### config.mk
export PLATFORM = asap7
export DESIGN_NAME = serial_tx
export DESIGN_NICKNAME = d
export VERILOG_FILES = /design/src/rtl/serial_tx_pkg.sv /design/src/rtl/serial_tx_baud_tick_gen.sv /design/src/rtl/serial_tx.sv
export SDC_FILE = /design/constraint.sdc
export NUM_CORES = 1
export LEC_CHECK = 0
export ABC_AREA = 1
export BUFFER_PORTS_ARGS = -buffer_cell BUFx2_ASAP7_75t_R
export CAP_MARGIN = 20
export CORE_MARGIN = 1
export CORE_UTILIZATION = 30
export CORNER = BC
export CTS_CLUSTER_SIZE = 10
export DETAILED_ROUTE_END_ITERATION = 8
export GPL_TIMING_DRIVEN = 0
export PLACE_DENSITY = 0.49
export SYNTH_ARGS = -nofsm -noshare
export SYNTH_HDL_FRONTEND = slang
export SYNTH_HIERARCHICAL = 1
export SYNTH_MINIMUM_KEEP_SIZE = 0
export SYNTH_SLANG_ARGS = --single-unit
### constraint.sdc
# times in ps, capacitances in fF
create_clock -name clk -period 360 [get_ports clk]
set_clock_uncertainty 5 [all_clocks]
set_input_delay 18 -clock clk [delete_from_list [all_inputs] [get_ports clk]]
set_output_delay 18 -clock clk [all_outputs]
set_load 2 [all_outputs]
### src/rtl/serial_tx_pkg.sv
// Shared definitions for the single-wire serial link (transmit and receive ends).
package serial_tx_pkg;

  typedef enum logic [2:0] {
    ST_IDLE   = 3'd0,
    ST_START  = 3'd1,
    ST_DATA   = 3'd2,
    ST_PARITY = 3'd3,
    ST_STOP   = 3'd4
  } serial_state_e;

  // Line levels: the line rests high and a frame opens with a low start bit.
  localparam logic LINE_IDLE  = 1'b1;
  localparam logic LINE_START = 1'b0;

  // Parity mode selector values.
  localparam int PARITY_MODE_EVEN = 0;
  localparam int PARITY_MODE_ODD  = 1;

  // Width of a counter spanning 0..range-1, never narrower than one bit.
  function automatic int cnt_width(input int range);
    return (range > 1) ? $clog2(range) : 1;
  endfunction

endpackage

### src/rtl/serial_tx_baud_tick_gen.sv
// Bit-period timer: counts CLKS_PER_BIT cycles per line bit and flags the last one.
module baud_tick_gen
  import serial_tx_pkg::*;
#(
  parameter int CLKS_PER_BIT = 16
) (
  input  logic clk,
  input  logic rst,
  input  logic clr,
  output logic bit_done
);

  localparam int             CW   = cnt_width(CLKS_PER_BIT);
  localparam logic [CW-1:0]  LAST = CW'(CLKS_PER_BIT - 1);

  logic [CW-1:0] r_cnt;

  // Free-run 0..CLKS_PER_BIT-1 while enabled, held at 0 while cleared.
  always_ff @(posedge clk) begin
    if (rst || clr) begin
      r_cnt <= '0;
    end else if (r_cnt == LAST) begin
      r_cnt <= '0;
    end else begin
      r_cnt <= r_cnt + 1'b1;
    end
  end

  assign bit_done = ~clr & (r_cnt == LAST);

endmodule

### src/rtl/serial_tx.sv
// Framed parallel-to-serial transmitter: start bit, data LSB first, optional parity, stop bit.
module serial_tx
  import serial_tx_pkg::*;
#(
  parameter int DATA_W       = 8,
  parameter int CLKS_PER_BIT = 16,
  parameter int PARITY_EN    = 0,
  parameter int PARITY_ODD   = 0
) (
  input  logic              clk,
  input  logic              rst,
  input  logic [DATA_W-1:0] tx_data,
  input  logic              tx_valid,
  output logic              tx_ready,
  output logic              txd,
  output logic              busy
);

  localparam int            BW       = cnt_width(DATA_W);
  localparam logic [BW-1:0] LAST_BIT = BW'(DATA_W - 1);
  localparam logic          ODD_SEL  = (PARITY_ODD == PARITY_MODE_ODD);

  serial_state_e     r_state;
  logic [DATA_W-1:0] r_shift;
  logic [BW-1:0]     r_bit_cnt;
  logic              r_parity;
  logic              r_txd;
  logic              r_busy;

  logic              w_clr;
  logic              w_bit_done;
  logic [DATA_W-1:0] w_shift_next;

  // The bit timer only runs while a frame is on the line.
  assign w_clr        = (r_state == ST_IDLE);
  assign w_shift_next = r_shift >> 1;

  baud_tick_gen #(
    .CLKS_PER_BIT(CLKS_PER_BIT)
  ) u_baud (
    .clk     (clk),
    .rst     (rst),
    .clr     (w_clr),
    .bit_done(w_bit_done)
  );

  // Frame sequencer; txd is loaded with the level of the state being entered so it
  // changes on the same edge as the state.
  always_ff @(posedge clk) begin
    if (rst) begin
      r_state   <= ST_IDLE;
      r_shift   <= '0;
      r_bit_cnt <= '0;
      r_parity  <= 1'b0;
      r_txd     <= LINE_IDLE;
      r_busy    <= 1'b0;
    end else begin
      case (r_state)
        ST_IDLE: begin
          r_txd <= LINE_IDLE;
          if (tx_valid) begin
            r_shift   <= tx_data;
            r_parity  <= (^tx_data) ^ ODD_SEL;
            r_bit_cnt <= '0;
            r_state   <= ST_START;
            r_txd     <= LINE_START;
            r_busy    <= 1'b1;
          end
        end
        ST_START: begin
          if (w_bit_done) begin
            r_state   <= ST_DATA;
            r_bit_cnt <= '0;
            r_txd     <= r_shift[0];
          end
        end
        ST_DATA: begin
          if (w_bit_done) begin
            if (r_bit_cnt == LAST_BIT) begin
              if (PARITY_EN != 0) begin
                r_state <= ST_PARITY;
                r_txd   <= r_parity;
              end else begin
                r_state <= ST_STOP;
                r_txd   <= LINE_IDLE;
              end
            end else begin
              r_bit_cnt <= r_bit_cnt + 1'b1;
              r_shift   <= w_shift_next;
              r_txd     <= w_shift_next[0];
            end
          end
        end
        ST_PARITY: begin
          if (w_bit_done) begin
            r_state <= ST_STOP;
            r_txd   <= LINE_IDLE;
          end
        end
        ST_STOP: begin
          if (w_bit_done) begin
            r_state <= ST_IDLE;
            r_txd   <= LINE_IDLE;
            r_busy  <= 1'b0;
          end
        end
        default: begin
          r_state <= ST_IDLE;
          r_txd   <= LINE_IDLE;
          r_busy  <= 1'b0;
        end
      endcase
    end
  end

  assign tx_ready = (r_state == ST_IDLE);
  assign txd      = r_txd;
  assign busy     = r_busy;

endmodule

==> Word-level counts from Yosys, hierarchy flattened <==
Index checks and enable logic that the tools add are counted.
{ "totals": {"output_inout_bits": 3, "ff_bits": 20, "wordCells": 61, "input_bits": 11} }
{ "op_classes": {"n_reduce_logical": 12, "n_eq_ne": 14, "add_sub_neg": 2, "n_mux": 24, "bitwise_logic": 3} }
{ "ops": {"columns": ["cell", "count"], "rows": [
  ["two-way mux 3 bit", 9],
  ["two-way mux 8 bit", 3],
  ["case mux 8 bit (2 select lines)", 1],
  ["case mux 3 bit (5 select lines)", 1],
  ["inequality test 2 x 1 -> 1 bit (second input constant)", 5],
  ["case mux 3 bit (3 select lines)", 1],
  ["two-way mux 1 bit", 7],
  ["equality test 3 x 2 -> 1 bit (second input constant)", 2],
  ["equality test 3 bit (second input constant)", 2],
  ["inequality test 2 bit (second input constant)", 3],
  ["AND reduction 3 bit", 2],
  ["AND reduction 6 bit", 1],
  ["AND reduction 5 bit", 1],
  ["adder 4 x 1 -> 4 bit (second input constant)", 1],
  ["equality test 4 bit (second input constant)", 1],
  ["case mux 1 bit (4 select lines)", 1],
  ["AND reduction 4 bit", 1],
  ["OR reduction 2 bit", 2],
  ["adder 3 x 1 -> 3 bit (second input constant)", 1],
  ["equality test 3 x 1 -> 1 bit (second input constant)", 1],
  ["logical NOT 3 bit", 1],
  ["case mux 1 bit (3 select lines)", 1],
  ["nonzero test 3 bit", 1],
  ["OR reduction 3 bit", 1],
  ["other kinds (4)", 5]
]} }

==> Depth between registers and ports, before layout <==
Gate-level depths: netlist of the first run.
{ "depth": {"depth_word": 5, "mapped_depth": 10, "mapped_depth_nobuf": 8} }

==> By module <==
Netlist of the first run, hierarchy kept.
{ "by_module_without_submodules": {"columns": ["module", "area_per_inst_um2", "seq_area_each_um2", "cells_per_inst", "n_inst"], "rows": [
  ["serial_tx", 18.356, 4.666, 144, 1],
  ["baud_tick_gen", 3.033, 1.166, 23, 1]
]} }

==> Worst setup path after synthesis of the first run <==
Ideal clock, no wire load.
{ "synth_timing": {"path_type": "reg-to-reg", "start": "reg r_state[0]", "end": "reg r_shift[2]", "slack_ps": 151.7, "required_time_ps": 340.4, "setup_time_ps": 14.6, "synth_period_minus_slack_ps": 208.3, "path_buffers": 2, "stages_incl_launch_ff": 11, "t_arrival_ps": 188.7, "path_cell_list": "DFFHQNx1 > BUFx6f > NAND2x2 > NOR2x2 > NOR3x1 > INVx1 > NAND2x1 > NAND3x1 > BUFx6f > OAI21x1 > AOI21x1"} }
{ "synth_between": {"elab_chain_cells": 5, "elab_cells_between_ends": 10, "cone_classes": "4 x eq/ne; 1 x mux; 2 x bitwise; 3 x reduce/logical"} }
{ "synth_lines": {"columns": ["item", "line_no", "rtl"], "rows": [
  ["start, declared", "serial_tx.sv:23", "serial_state_e r_state;"],
  ["start signal, assigned", "serial_tx.sv:51", "r_state <= ST_IDLE;"],
  ["start signal, assigned", "serial_tx.sv:65", "r_state <= ST_START;"],
  ["start signal, assigned", "serial_tx.sv:72", "r_state <= ST_DATA;"],
  ["logical NOT 3 bit", null, null],
  ["named net tx_ready", "serial_tx.sv:14", "output logic tx_ready,"],
  ["NOT 1 bit", "serial_tx_baud_tick_gen.sv:29", "assign bit_done = ~clr & (r_cnt == LAST);"],
  ["AND 1 bit", "serial_tx_baud_tick_gen.sv:29", null],
  ["named net w_bit_done", "serial_tx.sv:31", "logic w_bit_done;"],
  ["inequality test 2 x 1 -> 1 bit (no line)", null, null],
  ["AND reduction 4 bit (no line)", null, null],
  ["end signal, assigned", "serial_tx.sv:62", "r_shift <= tx_data;"],
  ["end signal, assigned", "serial_tx.sv:89", "r_shift <= w_shift_next;"],
  ["end, declared", "serial_tx.sv:24", "logic [DATA_W-1:0] r_shift;"]
]} }
The timed path passes the listed nets, and every way through them passes these cells.
A chain may end at the register's enable or synchronous reset.

==> Worst setup path after layout of the first run <==
{ "layout_timing": {"start": "reg r_state[0]", "end": "reg r_shift[0]"} }
{ "layout_between": {"elab_chain_cells": 5, "elab_cells_between_ends": 10, "cone_classes": "4 x eq/ne; 1 x mux; 2 x bitwise; 3 x reduce/logical"} }
{ "layout_lines": {"columns": ["item", "line_no", "rtl"], "rows": [
  ["logical NOT 3 bit", "serial_tx.sv:35", "assign w_clr = (r_state == ST_IDLE);"],
  ["NOT 1 bit", "serial_tx_baud_tick_gen.sv:29", null],
  ["AND 1 bit", "serial_tx_baud_tick_gen.sv:29", null],
  ["named net w_bit_done", "serial_tx.sv:31", null],
  ["inequality test 2 x 1 -> 1 bit (no line)", null, null],
  ["AND reduction 4 bit (no line)", null, null]
]} }
The timed path passes the listed nets, and every way through them passes these cells.

==> results.json, run 1 <==
{
  "worstSetupPathType": "reg2reg",
  "io_buffers": 13,
  "wl_um": 351,
  "synthCells": 167,
  "crit_fanout": 10,
  "synthesis.nets": 178,
  "placementRows": 30,
  "fillCellCount": 354,
  "synth_area_per_cell_um2": 0.128,
  "multi_input_area_um2": 13.0,
  "maxCapViolations": 0,
  "hpwl_um": 275,
  "fin_crit_sh_pct": 61.4,
  "synth_area_um2": 21.4,
  "syn2layout_area_growth_pct": 14.5,
  "wire_per_inst_um": 1.43,
  "cts.path.max_buffers": 2,
  "track_usage_pct": 4.43,
  "clkLatencyLatePin_ps": 35,
  "powerDensity_mw_per_mm2": 20700,
  "first_pass_iters": 4,
  "grt_pass1_vias": 1422,
  "final_layout_size_suffix_gt1_share_pct": 24.3,
  "cts_root_buf": "BUFx2",
  "cts_max_level": 1,
  "status": "finished clean",
  "place.gp.congestion": 0.500,
  "overflow": 0,
  "path_cells": "BUFx6f > NAND2x2 > NOR2x2 > NOR3x1 > INVx1 > NAND2x1 > NAND3x1 > BUFx6f > OAI21x1 > AOI21x1",
  "fmax_mhz": 4530,
  "grt_max_degree": 12,
  "drt-initial-drc-count": 9,
  "endpoint_kind": "flop",
  "setup_viol": 0,
  "core_um2": 67.8,
  "post-route-min-period_ps": 221,
  "cts_hold_buf": 1,
  "initial_core_util_pct": 31.5,
  "clock-sinks": 20,
  "power_uw": 507,
  "fin_ws_ps": 139,
  "cts_tree": "done",
  "layout.nets": 197,
  "m3_length_um": 172,
  "pin_count": 14,
  "grt_setup_unrepaired": "no",
  "routed_via_density": 5.49,
  "critPathLaunchType": "flop",
  "final_antenna_net_count": 0,
  "grt_pass1_wl_um": 628,
  "top_layer_used": "M5",
  "ys_seq_area_share_pct": 27.3,
  "vdd_ir_drop_max_v": 0.00284,
  "die_area_um2": 109,
  "wl_m4_um": 13,
  "antenna_cells": 0,
  "hp-class": "in2reg",
  "finalSetupTns_ps": 0,
  "place_ws_ps": 142,
  "cp.arrival_ps": 241,
  "die_x_um": 10.4,
  "ys_seq_elements": 20,
  "slowest_stage": "DFFHQNx1",
  "postCtsSetupBuffers": 0,
  "yosysUniqueCellTypes": 22,
  "p_leak_uw": 0.0141,
  "slowest_delay_ps": 42,
  "critPathTopFamily": "simple AND/OR/NAND/NOR gates",
  "critical_path_buf_inv_count": 3,
  "worstMarginPinSlew_ps": 49.4,
  "numCtsBuffers": 3,
  "drc": 0,
  "die_h_um": 10.4,
  "worstPathRequired_ps": 380,
  "path_clk_slew_ps": 27,
  "hold_viol_final": 0,
  "via_count": 1344,
  "layout_common_cells": "INVx1, OAI21x1, BUFx2, AOI21x1, DFFHQNx1",
  "drv_slew": 0,
  "register_area_um2": 5.83,
  "cpMostUsedCell": "BUFx6f",
  "cts_repair_resize_count": 0,
  "yosys_warnings": 33,
  "slew_headroom_pct": 84.6,
  "mostFrequentLayoutCell": "INVx1",
  "wl_m2_um": 149
}
worst register-to-register path, delay by kind of cell, from the launching register on:
family / cells / stage delay [ps]
buffers and inverters: 3 / 59
AO/OA/AOI/OAI: 2 / 19
flip-flops: 1 / 42
AND/OR/NAND/NOR: 5 / 86
routing by layer:
layer  track usage [%]  up-vias
M1                   -      567
M2                9.64      723
M3                8.98       39
M4               0.992       15
M5                1.91        0
M6                   0        0
M7                   0        -
synthesized netlist by cell type:
cell type,number,share of area (%)
NAND3x2,1,1.4
BUFx12f,1,1.2
XNOR2x2,1,0.75
AO21x1,6,2.5
BUFx2,3,1.0
INVx1,22,4.5
OAI21x1,21,11
AND2x2,2,0.82
NAND2x2,3,2.0
INVx4,2,0.82
DFFHQNx1,20,27
BUFx6f,5,3.4
INVx2,4,1.1
NAND2x1,19,7.8
NAND3x1,13,9.7
NOR2x2,2,1.4
AO21x2,1,0.48
NOR3x1,3,2.2
NOR3x2,2,2.7
NOR2x1,14,5.7
AOI21x1,20,11
AND3x1,2,0.82
per-stage QoR:
| stage | util, % | instances | instance area (um^2) | hold WS, ps |
|---|---|---|---|---|
| after floorplan | - | 167 | 21.4 | 21.5 |
| after global placement | 35.5 | 240 | 24.1 | 35.7 |
| after detailed placement | 35.5 | 240 | 24.1 | 36.6 |
| after CTS | 36.1 | 245 | 24.5 | 1.04 |
| after global routing | 36.1 | 245 | 24.5 | 2.87 |
| final | 36.1 | 245 | 24.5 | 1.94 |
state kept, by name, indices dropped and copies added, names as in the netlist:
signal	cells
r_shift	8
u_baud/r_cnt	4
r_bit_cnt	3
r_state	3
busy	1
txd	1
area by class of cell:
cell class	instances	share of cell area, %
multi-input cells	110	53.0
flip-flops and latches	20	23.8
well taps	60	7.14
inverters	28	5.60
plain buffers	9	4.94
repair buffers	14	4.17
clock buffers	4	1.37
power by group:
| part | switching (uW) | internal, uW | total (uW) |
|---|---|---|---|
| logic | 203 | 114 | 316 |
| clock network | 28.6 | 18.0 | 46.6 |
| registers | 18.4 | 126 | 144 |
cell families after synthesis:
group,synth area share (%)
buffers and inverters,12.1
AO/OA/AOI/OAI,25.3
AND/OR/NAND/NOR,34.6
XOR/XNOR,0.750
flip-flops,27.3
path summary, 6_finish.rpt:
path,startpoint,to,slack [ps],depth (start not counted)
setup / recovery,r_state[0],r_shift[0],139,10
hold / removal,tx_valid,busy,2,3
setup reg to reg,r_state[0],r_shift[0],139,10
hold reg to reg,busy,busy,42,2
Note: power is estimated with default switching activity, not from simulation.
==> run 2: changes to the inputs <==
clock period = 220 ps   (was 360 ps; I/O delays follow)
==> results.json, run 2 (synthesis gave the netlist of run 1 again) <==
{
  "status": "finished clean",
  "hpwl_um": 275,
  "fin_ws_ps": 7.87,
  "hp-class": "in2reg",
  "mostFrequentLayoutCell": "BUFx2",
  "p_leak_uw": 0.0143,
  "layout.nets": 200,
  "reg2reg_depth": 10,
  "endpoint_kind": "flop",
  "placementRows": 30,
  "cp.arrival_ps": 232,
  "core_um2": 67.8,
  "drt-initial-drc-count": 10,
  "worstSetupPathType": "reg2reg",
  "fmax_mhz": 4710,
  "io_buffers": 13,
  "powerDensity_mw_per_mm2": 33500,
  "grt_setup_unrepaired": "no",
  "worstMarginPinSlew_ps": 50.0,
  "first_pass_iters": 4,
  "drc": 0,
  "hold_viol_final": 0,
  "cpMostUsedCell": "BUFx6f",
  "top_register": "r_shift",
  "syn2layout_area_growth_pct": 16.2,
  "reg.largest.list": "r_shift: 8 flops, u_baud/r_cnt: 4 flops",
  "post-route-min-period_ps": 212,
  "cp-endpoint": "r_shift[7]",
  "postCtsSetupBuffers": 0,
  "fin_crit_sh_pct": 96.4,
  "clkLatencyLatePin_ps": 35,
  "fillCellCount": 354,
  "path_clk_slew_ps": 28,
  "antenna_cells": 0,
  "drv_slew": 0,
  "cts_tree": "done",
  "grt_pass1_vias": 1439,
  "vdd_ir_drop_max_v": 0.00465,
  "wl_um": 351,
  "pin_count": 14,
  "layout_common_cells": "BUFx2, INVx1, OAI21x1, AOI21x1, DFFHQNx1",
  "fin_util_pct": 36.7,
  "path_cells": "BUFx6f > NAND2x2 > NOR2x2 > NOR3x2 > INVx2 > NAND2x1 > NAND3x1 > BUFx6f > OAI21x1 > AOI21x1",
  "crit_fanout": 10,
  "worstPathRequired_ps": 240,
  "clock-sinks": 20,
  "numCtsBuffers": 3,
  "maxCapViolations": 0,
  "initial_core_util_pct": 31.5,
  "final_antenna_net_count": 0,
  "slew_headroom_pct": 84.4,
  "die_x_um": 10.4,
  "r2r-start": "r_state[0]",
  "grt_max_degree": 12,
  "die_area_um2": 109,
  "cts.path.max_buffers": 2,
  "ff2ff_setup_slack_ps": 8,
  "grt_pass1_wl_um": 631,
  "via_count": 1355,
  "slowest_delay_ps": 42,
  "place.gp.congestion": 0.500,
  "overflow": 0,
  "cts_root_buf": "BUFx2",
  "hold_slack_ps": 2.88,
  "cts_max_level": 1,
  "track_usage_pct": 4.45,
  "critPathLaunchType": "flop",
  "die_h_um": 10.4,
  "place_ws_ps": 2.45,
  "finalSetupTns_ps": 0,
  "routed_via_density": 5.46,
  "slowest_stage": "DFFHQNx1",
  "wire_per_inst_um": 1.42,
  "largest_reg_flops": 8,
  "setup_viol": 0,
  "reg2reg_to": "r_shift[7]",
  "final_layout_size_suffix_gt1_share_pct": 26.6,
  "startpoint": "r_state[0]"
}
run 2: changes by cell type in the layout (fill, tap and decap cells not counted), sizes merged:
| cell | previous run | this run |
|---|---|---|
| BUF | 27 | 30 |
run 2: stage by stage:
step	instance area, um^2	total power, uW	cells
after floorplan	21.4	707	167
after global placement	24.1	761	240
after detailed placement	24.1	763	240
after CTS	24.7	838	248
after global routing	24.9	871	248
final	24.9	833	248
run 2: repair_timing:
item	CTS	global route
resized for setup	1	1
endpoints found under the setup margin	5	10
hold buffers	4	0
hold endpoints to repair	11	0
run 2: how the worst min path moves through the flow:
stage | from | endpoint | slack, ps | cells past startpoint
after global placement | rst | u_baud/r_cnt[2] | 29 | 4
after floorplan | rst | u_baud/r_cnt[2] | 15 | 3
final | tx_data[5] | r_shift[5] | 3 | 5
after global routing | tx_data[1] | r_shift[1] | 3 | 5
after CTS | tx_data[1] | r_shift[1] | 2 | 5
after detailed placement | rst | u_baud/r_cnt[2] | 30 | 4
run 2: critical path: cells and delay by family (launching register included):
kind | cells | cell delay (ps)
flip-flops | 1 | 42
AO/OA/AOI/OAI | 2 | 18
AND/OR/NAND/NOR | 5 | 80
buffers and inverters | 3 | 51
run 2: final cells by class:
class	count	area [um^2]	share of cell area [%]
tap	60	1.75	7.04
buffer	9	1.21	4.87
timing repair buffer	17	1.24	4.99
clock buffer	4	0.335	1.35
inverter	28	1.39	5.57
sequential	20	5.83	23.5
multi-input combinational	110	13.1	52.7
run 2: layer usage:
metal,share of wire (%),global-route usage [%],wire length (um)
M6,0,0,0
M5,4.3,1.91,15
M3,49,9.01,173
M7,0,0,0
M4,3.7,0.992,13
M2,42,9.71,149
run 2: power breakdown:
| group | internal (uW) | switching, uW | total [uW] |
|---|---|---|---|
| logic | 187 | 334 | 521 |
| registers | 205 | 30.1 | 236 |
| clock network | 29.5 | 46.6 | 76.2 |
| total | 422 | 411 | 833 |
